===== src/rtl/ddr3_app_master.sv =====
// Burst-less DDR3 MIG application-port master: turns a (addr, len, dir) request into
// single-beat app_* commands plus the matching write-data / read-data streams.
module ddr3_app_master #(
  parameter int unsigned ADDR_STEP = 8,
  parameter int unsigned LEN_W     = 16
) (
  input  logic             ui_clk,
  input  logic             ui_clk_sync_rst,
  input  logic             init_calib_complete,
  input  logic             req_valid,
  output logic             req_ready,
  input  logic             req_write,
  input  logic [27:0]      req_addr,
  input  logic [LEN_W-1:0] req_len,
  input  logic [31:0]      wr_data,
  input  logic             wr_valid,
  output logic             wr_ready,
  output logic [31:0]      rd_data,
  output logic             rd_valid,
  output logic             busy,
  output logic             done,
  output logic [27:0]      app_addr,
  output logic [2:0]       app_cmd,
  output logic             app_en,
  input  logic             app_rdy,
  output logic [31:0]      app_wdf_data,
  output logic             app_wdf_wren,
  output logic             app_wdf_end,
  output logic [3:0]       app_wdf_mask,
  input  logic             app_wdf_rdy,
  input  logic [31:0]      app_rd_data,
  input  logic             app_rd_data_valid,
  input  logic             app_rd_data_end
);

  typedef enum logic [1:0] {StIdle, StWrite, StRead, StDone} state_e;

  state_e           state_q;
  logic [27:0]      addr_q;
  logic [LEN_W-1:0] len_q;
  logic             write_q;
  logic [LEN_W-1:0] cmd_cnt_q;
  logic [LEN_W-1:0] dat_cnt_q;
  logic [LEN_W-1:0] rd_cnt_q;
  logic [31:0]      rd_data_q;
  logic             rd_valid_q;

  logic             in_write;
  logic             in_read;
  logic             dat_room;
  logic             cmd_fire;
  logic             dat_fire;
  logic [LEN_W-1:0] cmd_cnt_nxt;
  logic [LEN_W-1:0] dat_cnt_nxt;
  logic [LEN_W-1:0] rd_cnt_nxt;
  logic             unused_rd_end;

  // Read bursts are single-beat, so the end marker carries no extra information.
  assign unused_rd_end = app_rd_data_end;

  assign in_write = (state_q == StWrite);
  assign in_read  = (state_q == StRead);
  assign dat_room = (dat_cnt_q < len_q);

  assign req_ready = (state_q == StIdle) && init_calib_complete && !ui_clk_sync_rst;
  assign busy      = (state_q != StIdle);
  assign done      = (state_q == StDone);

  assign wr_ready     = in_write && app_wdf_rdy && dat_room;
  assign app_wdf_wren = in_write && wr_valid && dat_room;
  assign app_wdf_end  = app_wdf_wren;
  assign app_wdf_data = wr_data;
  assign app_wdf_mask = 4'h0;

  // Writes never let a command lead its data; reads issue freely up to len.
  assign app_en   = (in_write && (cmd_cnt_q < dat_cnt_q)) || (in_read && (cmd_cnt_q < len_q));
  assign app_cmd  = (app_en && !write_q) ? 3'b001 : 3'b000;
  assign app_addr = addr_q + 28'(cmd_cnt_q) * 28'(ADDR_STEP);

  assign cmd_fire    = app_en && app_rdy;
  assign dat_fire    = app_wdf_wren && app_wdf_rdy;
  assign cmd_cnt_nxt = cmd_cnt_q + LEN_W'(cmd_fire);
  assign dat_cnt_nxt = dat_cnt_q + LEN_W'(dat_fire);
  assign rd_cnt_nxt  = rd_cnt_q + LEN_W'(1);

  assign rd_data  = rd_data_q;
  assign rd_valid = rd_valid_q;

  always_ff @(posedge ui_clk or posedge ui_clk_sync_rst) begin
    if (ui_clk_sync_rst) begin
      state_q    <= StIdle;
      addr_q     <= '0;
      len_q      <= '0;
      write_q    <= 1'b0;
      cmd_cnt_q  <= '0;
      dat_cnt_q  <= '0;
      rd_cnt_q   <= '0;
      rd_data_q  <= '0;
      rd_valid_q <= 1'b0;
    end else begin
      // The final read beat is captured in READ and shows up during the DONE cycle.
      rd_valid_q <= in_read && app_rd_data_valid;
      if (in_read && app_rd_data_valid) begin
        rd_data_q <= app_rd_data;
      end

      unique case (state_q)
        StIdle: begin
          if (req_valid && req_ready) begin
            addr_q    <= req_addr;
            len_q     <= req_len;
            write_q   <= req_write;
            cmd_cnt_q <= '0;
            dat_cnt_q <= '0;
            rd_cnt_q  <= '0;
            if (req_len == '0) begin
              state_q <= StDone;
            end else if (req_write) begin
              state_q <= StWrite;
            end else begin
              state_q <= StRead;
            end
          end
        end
        StWrite: begin
          cmd_cnt_q <= cmd_cnt_nxt;
          dat_cnt_q <= dat_cnt_nxt;
          if ((cmd_cnt_nxt == len_q) && (dat_cnt_nxt == len_q)) begin
            state_q <= StDone;
          end
        end
        StRead: begin
          cmd_cnt_q <= cmd_cnt_nxt;
          if (app_rd_data_valid) begin
            rd_cnt_q <= rd_cnt_nxt;
            if (rd_cnt_nxt == len_q) begin
              state_q <= StDone;
            end
          end
        end
        StDone: begin
          state_q <= StIdle;
        end
        default: begin
          state_q <= StIdle;
        end
      endcase
    end
  end

endmodule


===== config.mk =====
export PLATFORM = ihp-sg13g2
export DESIGN_NAME = ddr3_app_master
export DESIGN_NICKNAME = d
export VERILOG_FILES = /design/src/rtl/ddr3_app_master.sv
export SDC_FILE = /design/constraint.sdc
export NUM_CORES = 1
export LEC_CHECK = 0
export ABC_CLOCK_PERIOD_IN_PS = 11500
export BUFFER_PORTS_ARGS = -buffer_cell sg13g2_buf_2
export CAP_MARGIN = 20
export CORE_MARGIN = 20
export CORE_UTILIZATION = 61
export CTS_CLUSTER_SIZE = 6
export DETAILED_ROUTE_END_ITERATION = 12
export GPL_TIMING_DRIVEN = 0
export HOLD_SLACK_MARGIN = 0.08
export PLACE_DENSITY = 0.95
export SYNTH_ARGS = -nofsm -noshare
export SYNTH_HDL_FRONTEND = slang
export SYNTH_SLANG_ARGS = --single-unit

===== constraint.sdc =====
create_clock -name ui_clk -period 11.5 [get_ports ui_clk]
set_clock_uncertainty 0.05 [all_clocks]
set_input_delay 1.15 -clock ui_clk [delete_from_list [all_inputs] [get_ports ui_clk]]
set_output_delay 1.15 -clock ui_clk [all_outputs]
set_load 0.05 [all_outputs]

==> impl_metrics.tcl, run 1 <==
set metrics [dict create \
    fillCellCount 1084 \
    wl_metal2_um 20200 \
    cts_sinks 128 \
    max_stage_delay_ns 0.22 \
    cp.arrival_ns 3.14 \
    postCtsSetupBuffers 0 \
    vias 8942 \
    grt_max_degree 17 \
    switching_share_pct 21.5 \
    clk_latency_ns 0.37 \
    fin_crit_ns 4.34 \
    die_x_um 203 \
    clk_pin_slew_worst_paths_ns 0.02 \
    start_util_pct 62.7 \
    synth_top_area_share_pct 38.7 \
    antenna_cells 0 \
    netlist_area_um2 16200 \
    io_pins 225 \
    synthMuxAreaShare_pct 9.41 \
    max-cap-violations 0 \
    max_freq_mhz 230 \
    p_leak_nw 527 \
    drv_fanout 1 \
    htree_num_levels 5 \
    violations "fanout limit" \
    avgSynthCellArea_um2 14.9 \
    crit_slowest_cell "nor4_2" \
    post_cts_resized 0 \
    synth_seq_cells 128 \
    grt_pass1_vias 8640 \
    syn_inst 1084 \
    holdBufCountCts 0 \
    dr.pass1.iters 5 \
    drt_iter0_drc 620 \
    setup_violations 0 \
    nWellTaps 0 \
    slew_violations 0 \
    synth_area_leader_cell "dfrbpq_1" \
    viasPerCell 6.43 \
    fp-row-count 42 \
    tns_ns 0 \
    synthSimpleGateAreaFrac_pct 20.6 \
    hold_viol_final 0 \
    netlist_top_cells_count "dfrbpq_1 (128), o21ai_1 (125), buf_1 (99)" \
    cts_tree "done" \
    crit_type "reg2out" \
    root_buffer "buf_8" \
    grt_usage_pct 13.0 \
    ant_nets 0 \
    worstMarginPinSlew_ns 0.497 \
    p_sw_mw 0.301 \
    cp.required_ns 10.30 \
    die-area_um2 41200 \
    yosysMostFrequentCell "dfrbpq_1" \
    wl_metal3_um 17900 \
    slew_headroom_pct 80.2 \
    intPower_mw 1.10 \
    synth_comb_area_leader "simple AND/OR/NAND/NOR gates" \
    nets 1510 \
    p_clk_share_pct 41.4 \
    detail_route.wl_per_cell_um 29.6 \
    max-vdd-ir-drop_mv 1.06 \
    wl_um 41200 \
    drc 0 \
    critPathTopFamily "simple AND/OR/NAND/NOR gates" \
    synth_compound_area_share_pct 14.1 \
    io_buffers 185 \
    dp_slack_ns 7.62 \
    gp_congestion 0.692 \
    drive_gt1_share_pct 21.2 \
    area_growth_pct 22.9 \
    path_buf_inv 6 \
    finalWorstSetupSlack_ns 7.16 \
    critical_path.endpoint_type "output pin" \
    grt_first_pass_wirelength_um 62300 \
    metal4_length_um 2980 \
    outcome "finished with violations" \
    chipHeight_um 203 \
    top_layer "Metal5" \
    cts_buffers 49 \
    period_share_pct 37.8 \
    hp-class "reg2reg" \
    dp_hpwl_um 32600 \
    start_kind "flop" \
    powerDensity_nw_per_um2 70.5 \
    critPathMaxFanout 8 \
    synth_xor_area_share_pct 7.35 \
    p_comb_share_pct 13.8 \
    antenna_found_initial 0 \
    cp_common_cell "a221oi_1" \
    grt_overflow 0 \
    synth.area.top_cells "dfrbpq_1 (39%), mux2_1 (9.4%), o21ai_1 (7.0%)" \
    ys_seq_area_share_pct 38.7 \
    synth_cell_types 35 \
    seqPwrFrac_pct 44.8 \
    ys_warn_count 1 \
    max-clock-path-buffers 3 \
    core_area_um2 25800 \
    rsz0062_at_grt "false" \
    synth_top_flop_cell "dfrbpq_1" \
    crit_chain "buf_8 > buf_1 > nand2_2 > and2_1 > buf_2 > a221oi_1 > nor4_2 > a221oi_1 > or4_2 > a21oi_2 > o21ai_1 > a221oi_1 > nor4_2 > buf_8 > buf_1 > nand4_1 > xnor2_1 > buf_2" \
]
-- final timing paths --
path	to	from	depth (start not counted)	slack [ns]
min in group asynchronous	addr_q[22]	ui_clk_sync_rst	4	1.28
worst min register to register	addr_q[0]	addr_q[0]	1	0.26
worst max register to register	state_q[1]	rd_cnt_q[1]	16	8.35
worst max-delay path	app_addr[22]	cmd_cnt_q[4]	18	7.16
worst min-delay path	addr_q[0]	addr_q[0]	1	0.26
max in group asynchronous	rd_cnt_q[0]	ui_clk_sync_rst	6	9.54
-- metal layers --
layer	vias up	track usage, %
Metal5	-	0
Metal4	10	0.650
Metal3	494	20.1
Metal2	4053	32.6
Metal1	4385	-
-- area by class of cell --
class	instances	area [um^2]	share of cell area, %
buffer	151	1330	6.66
sequential	128	6270	31.5
inverter	47	256	1.29
clock buffer	49	1500	7.56
multi-input combinational	757	8340	41.9
timing repair buffer	252	2160	10.9
tie	6	43.5	0.219
-- kinds of logic (layout without fill, tap and decap cells) --
| kind of cell | after synthesis | in the layout |
|---|---|---|
| other cells | 1 | 6 |
| mux | 84 | 84 |
| xor+xnor | 82 | 82 |
| buf+inv | 198 | 499 |
| compound gates | 231 | 231 |
| simple gates | 360 | 360 |
| flops | 128 | 128 |
-- power groups by stage --
stage	clock network, mW	logic, mW	registers [mW]
final	0.581	0.193	0.628
after global routing	0.606	0.206	0.630
after CTS	0.583	0.193	0.628
after detailed placement	0	0.190	0.632
after global placement	0	0.178	0.636
after floorplan	0	0.113	0.652
-- per-stage QoR --
stage               instance area, um^2  cells  hold slack [ns]  util (%)  total power, mW
finish                            19900   1390            0.262      77.0             1.40
global route                      19900   1390            0.280      77.0             1.44
CTS                               19900   1390            0.266      77.0             1.40
detailed placement                18400   1341            0.258      71.2            0.823
global placement                  17900   1274            0.256      69.3            0.814
floorplan                         16200   1089            0.231         -            0.765
-- sequential cells by signal, summed over array words and instances (netlist names) --
signal and count:
dat_cnt_q 16, rd_cnt_q 16, state_q 2, cmd_cnt_q 16
addr_q 28, rd_valid 1, rd_data 32, write_q 1
len_q 16
-- cell usage in the layout (no fill, tap or decap) --
master,netlist,final
buf_2,37,222
nor4_1,12,12
mux2_1,84,84
nor2_1,49,49
a221oi_1,16,16
a21oi_1,55,55
nor3_1,19,19
or4_2,1,1
nand2_1,76,76
a22oi_1,14,14
and3_1,12,12
buf_8,6,39
nor2b_1,20,20
xor2_1,25,25
dfrbpq_1,128,128
nand3_1,37,37
nand4_1,26,26
nor4_2,4,4
nand2_2,1,1
or4_1,5,5
buf_16,0,16
or3_1,7,7
buf_4,9,9
xnor2_1,57,57
and4_1,9,9
or2_1,15,15
nand3b_1,5,5
buf_1,99,166
inv_1,47,47
o21ai_1,125,125
nor2_2,1,1
a21oi_2,2,2
and2_1,25,25
nand2b_1,36,36
tielo,1,6
a21o_1,19,19
(Power assumes the default switching activity.)
==> run 2, diff against run 1 <==
- ABC_CLOCK_PERIOD_IN_PS: 11500 -> 4100
- CORE_UTILIZATION: 61 -> 56
- PLACE_DENSITY: 0.95 -> 0.92
- clock period: 11.5 -> 4.1 ns (I/O delays scaled with it)
==> run 2 against run 1 <==
The flow still finishes with violations (fanout limit). Total power rose to 2.8 times the previous value. Highest routed layer unchanged. Utilization down 6.5 points. Clock power rose to 2.8 times the previous value. Critical path type unchanged. Clock-buffer cell count unchanged. First-iteration DRC count rose by 16%. Critical endpoint unchanged. Largest cell class unchanged. Sequential cell count is the same. Worst hold slack got worse by 0.11 ns. Critical path depth did not move. Global-route usage fell by 1.0 points. Worst setup slack lost 6.6 ns. Cell count fell by 0.14%.
==> impl_metrics.tcl, run 2 (same netlist as run 1, synthesis figures left out) <==
set metrics [dict create \
    fillCellCount 1299 \
    period_share_pct 85.7 \
    drv_fanout 1 \
    rsz0062_at_grt "false" \
    crit_start "cmd_cnt_q[4]" \
    cts_tree "done" \
    grt_usage_pct 11.9 \
    fp-row-count 44 \
    vias 8975 \
    mostFrequentLayoutCells "buf_2 (222), buf_1 (164), dfrbpq_1 (128), o21ai_1 (125), mux2_1 (84)" \
    detail_route.wl_per_cell_um 29.3 \
    grt_first_pass_wirelength_um 60800 \
    htree_num_levels 5 \
    gp_congestion 0.673 \
    seq_area_um2 6270 \
    antenna_found_initial 0 \
    chipHeight_um 210 \
    critical_path.endpoint_type "output pin" \
    hold_viol_final 0 \
    min_path_cells 3 \
    r2r_start "rd_cnt_q[1]" \
    ant_nets 0 \
    holdBufCountCts 0 \
    drc 0 \
    viasPerCell 6.47 \
    drt_iter0_drc 717 \
    min-delay-start "req_len[0]" \
    antenna_cells 0 \
    max-vdd-ir-drop_mv 2.63 \
    drive_gt1_share_pct 21.3 \
    cts_buffers 49 \
    root_buffer "buf_8" \
    dr.pass1.iters 5 \
    cts_sinks 128 \
    clk_pin_slew_worst_paths_ns 0.03 \
    start_util_pct 57.5 \
    max-clock-path-buffers 3 \
    dp_hpwl_um 32300 \
    core_area_um2 28200 \
    io_pins 225 \
    postCtsSetupBuffers 0 \
    cp.required_ns 3.64 \
    fin_util_pct 70.6 \
    largest_register_ffs 32 \
    setup_violations 0 \
    grt_pass1_vias 8647 \
    multi_input_area_um2 8340 \
    slew_headroom_pct 80.6 \
    nets 1508 \
    max_freq_mhz 285 \
    max-cap-violations 0 \
    final_common_cell "buf_2" \
    nWellTaps 0 \
    io_buffers 185 \
    fin_crit_ns 3.51 \
    grt_overflow 0 \
    placed_area_um2 18400 \
    worstRegToRegCells 16 \
    post_cts_resized 0 \
    grt_max_degree 17 \
    worstMarginPinSlew_ns 0.486 \
    hp-class "in2reg" \
    critPathMaxFanout 8 \
    clk_latency_ns 0.38 \
    slew_violations 0 \
    powerDensity_nw_per_um2 198 \
    outcome "finished with violations" \
    violations "fanout limit" \
    final_area_um2 19900 \
    p_leak_nw 667 \
    cp.arrival_ns 3.05 \
    start_kind "flop" \
    area_growth_pct 22.8 \
    die-area_um2 44100 \
    wl_um 40600 \
    crit_type "reg2out" \
    die_x_um 210 \
]
==> run 2: cell type report <==
cell class,instances,area share (%)
plain buffers,151,6.67
clock buffers,49,7.56
inverters,47,1.29
multi-input cells,757,41.9
flip-flops and latches,128,31.5
tie cells,6,0.219
repair buffers,250,10.8
==> run 2: worst paths after layout <==
path	end	slack (ns)
worst max-delay path	app_addr[22]	0.59
worst min-delay path	len_q[0]	0.15
worst max register to register	state_q[1]	0.86
worst min register to register	rd_cnt_q[15]	0.26
max in group asynchronous	cmd_cnt_q[6]	2.84
min in group asynchronous	rd_data[26]	0.39
==> run 2: power breakdown <==
part	internal (mW)	switching [mW]	total, mW
Sequential	1.74	0.0244	1.76
Combinational	0.196	0.343	0.538
Clock	1.15	0.478	1.63
==> run 2: metal layers <==
layer / track usage (%) / part of all wire [%] / routed length (um) / vias up
Metal4: 0.100 / 6.2 / 2520 / 12
Metal2: 30.2 / 49 / 19900 / 4131
Metal3: 18.7 / 45 / 18100 / 448
Metal1: - / - / - / 4384
Metal5: 0.0157 / 0.15 / 59 / -
==> run 2: worst max-delay path, stage by stage (launching register included) <==
cell and delay (ns):
dfrbpq_1 0.19, buf_8 0.08, buf_1 0.17, nand2_2 0.12, and2_1 0.09, buf_2 0.08
a221oi_1 0.19, nor4_2 0.14, a221oi_1 0.22, or4_2 0.19, a21oi_2 0.07, o21ai_1 0.15
a221oi_1 0.08, nor4_2 0.20, buf_8 0.12, buf_1 0.17, nand4_1 0.17, xnor2_1 0.10
buf_2 0.16
==> run 2: through the flow <==
| step | cells | setup WS (ns) | power [mW] | setup TNS, ns | hold WS (ns) |
|---|---|---|---|---|---|
| 2_1_floorplan | 1089 | 0.0438 | 2.14 | 0 | 0.231 |
| 3_3_place_gp | 1274 | -0.883 | 2.28 | -34.45 | 0.248 |
| 3_5_place_dp | 1338 | 1.00 | 2.30 | 0 | 0.253 |
| 4_1_cts | 1387 | 0.601 | 3.93 | 0 | 0.131 |
| 5_1_grt | 1388 | 0.356 | 4.04 | 0 | 0.100 |
| 6_report | 1388 | 0.587 | 3.93 | 0 | 0.151 |
==> run 3, diff against run 2 <==
- CORE_UTILIZATION: 56 -> 50
- PLACE_DENSITY: 0.92 -> 0.84
==> run 3 against run 2 <==
The flow still finishes with violations (fanout limit). Via count up 1.8%. Sequential power about the same. Sequential cell count unchanged. Critical path depth unchanged. Worst hold slack better by 0.0029 ns. Clock power about the same. Clock-buffer cell count unchanged. First-iteration DRC count down 7.9%. Total power up 0.54%. Worst setup slack worse by 0.21 ns. Critical path type unchanged. Largest power group unchanged.
==> impl_metrics.tcl, run 3 (same netlist as run 1, synthesis figures left out) <==
set metrics [dict create \
    outcome "finished with violations" \
    violations "fanout limit" \
    seqPwrFrac_pct 44.5 \
    rsz0062_at_grt "false" \
    fp-row-count 46 \
    max-vdd-ir-drop_mv 3.97 \
    chipHeight_um 220 \
    clk_pin_slew_worst_paths_ns 0.03 \
    dr.pass1.iters 5 \
    holdBufCountCts 0 \
    vias 9133 \
    worstRegToRegCells 16 \
    die_x_um 220 \
    drv_fanout 1 \
    start_kind "flop" \
    hp-class "in2reg" \
    min_path_cells 3 \
    max-cap-violations 0 \
    dp_hpwl_um 33500 \
    grt_max_degree 17 \
    nWellTaps 0 \
    cp.required_ns 3.64 \
    max_freq_mhz 269 \
    hold_path_end "len_q[4]" \
    layout.cells.non_filler 1389 \
    cts_buffers 49 \
    detail_route.wl_per_cell_um 30.6 \
    setup_violations 0 \
    final_common_cell "buf_2" \
    clk_latency_ns 0.37 \
    fin_crit_ns 3.72 \
    p_leak_nw 859 \
    gp_congestion 0.626 \
    final_area_um2 19900 \
    htree_num_levels 5 \
    dpl.cell_count 1340 \
    slew_violations 0 \
    antenna_cells 0 \
    placed_area_um2 18400 \
    grt_pass1_vias 8693 \
    ant_nets 0 \
    grt_first_pass_wirelength_um 63300 \
    cp.arrival_ns 3.26 \
    slew_headroom_pct 81.6 \
    regToRegSetupSlack_ns 0.95 \
    cts_tree "done" \
    crit_type "reg2out" \
    holdWs_ns 0.154 \
    postCtsSetupBuffers 0 \
    drive_gt1_share_pct 21.2 \
    intPower_mw 3.09 \
    antenna_found_initial 0 \
    min-delay-start "req_len[4]" \
    dp_slack_ns 0.859 \
    largest_register_ffs 32 \
    grt_usage_pct 11.4 \
    mostFrequentLayoutCells "buf_2 (222), buf_1 (165), dfrbpq_1 (128), o21ai_1 (125), mux2_1 (84)" \
    wl_um 42600 \
    critPathMaxFanout 8 \
    fin_util_pct 63.7 \
    p_clk_share_pct 41.7 \
    area_growth_pct 22.8 \
    worstMarginPinSlew_ns 0.461 \
    nets 1509 \
    switching_share_pct 21.9 \
    finalWorstSetupSlack_ns 0.377 \
    cts_sinks 128 \
    root_buffer "buf_8" \
    hold_viol_final 0 \
    powerDensity_nw_per_um2 199 \
    p_comb_share_pct 13.7 \
    metal4_length_um 3720 \
    viasPerCell 6.58 \
    drc 0 \
    reg2reg_to "state_q[1]" \
    core_area_um2 31200 \
    post_cts_resized 0 \
    io_pins 225 \
    grt_overflow 0 \
    max-clock-path-buffers 3 \
    wl_metal2_um 20900 \
    p_sw_mw 0.866 \
    die-area_um2 48400 \
    wl_metal3_um 18000 \
    period_share_pct 90.8 \
    io_buffers 185 \
    crit_start "cmd_cnt_q[4]" \
    critical_path.endpoint_type "output pin" \
    r2r_start "rd_cnt_q[1]" \
    start_util_pct 51.9 \
    drt_iter0_drc 660 \
]
## run 3: cell count changes in the layout (fill, tap and decap cells not counted)
cell and delta:
buf_1 +1
## run 3: how the worst max path moves through the flow
stage / to / slack, ns
floorplan: state_q[1] / 0.04
global placement: state_q[1] / -0.84
detailed placement: app_addr[27] / 0.86
CTS: app_addr[27] / 0.39
global route: app_addr[26] / 0.12
finish: app_addr[27] / 0.38
## run 3: worst max-delay path, cell delays in order (launching register included)
cell,delay (ns)
dfrbpq_1,0.19
buf_8,0.07
buf_1,0.17
nand2_2,0.13
and2_1,0.10
buf_2,0.09
a221oi_1,0.19
nor4_2,0.17
a221oi_1,0.24
or4_2,0.19
nand4_1,0.14
o21ai_1,0.12
a221oi_1,0.09
nor4_2,0.19
buf_8,0.11
buf_1,0.18
nand4_1,0.21
xnor2_1,0.12
buf_2,0.17
## run 3: cell type report
cell class / count / area [um^2]
Clock buffer: 49 / 1500
Sequential cell: 128 / 6270
Buffer: 151 / 1330
Inverter: 47 / 256
Tie cell: 6 / 43.5
Multi-Input combinational cell: 757 / 8340
Timing Repair Buffer: 251 / 2160
Fill cell: 1524 / 11300
## run 3: stage by stage
step	TNS (ns)	power [mW]
after global routing	0	4.05
final	0	3.95
after floorplan	0	2.14
after detailed placement	0	2.31
after global placement	-32.80	2.28
after CTS	0	3.95
## run 3: routing by layer
layer | GRT usage, % | vias to the layer above | share of wire (%)
Metal5 | 0 | - | 0.023
Metal4 | 1.22 | 6 | 8.7
Metal3 | 16.9 | 510 | 42
Metal2 | 29.1 | 4232 | 49
Metal1 | - | 4385 | -
## run 3: power groups by stage
| stage | logic, mW | registers [mW] | clock network (mW) |
|---|---|---|---|
| detailed placement | 0.533 | 1.77 | 0 |
| global placement | 0.500 | 1.78 | 0 |
| CTS | 0.538 | 1.76 | 1.65 |
| finish | 0.542 | 1.76 | 1.65 |
| global route | 0.576 | 1.76 | 1.71 |
| floorplan | 0.315 | 1.83 | 0 |
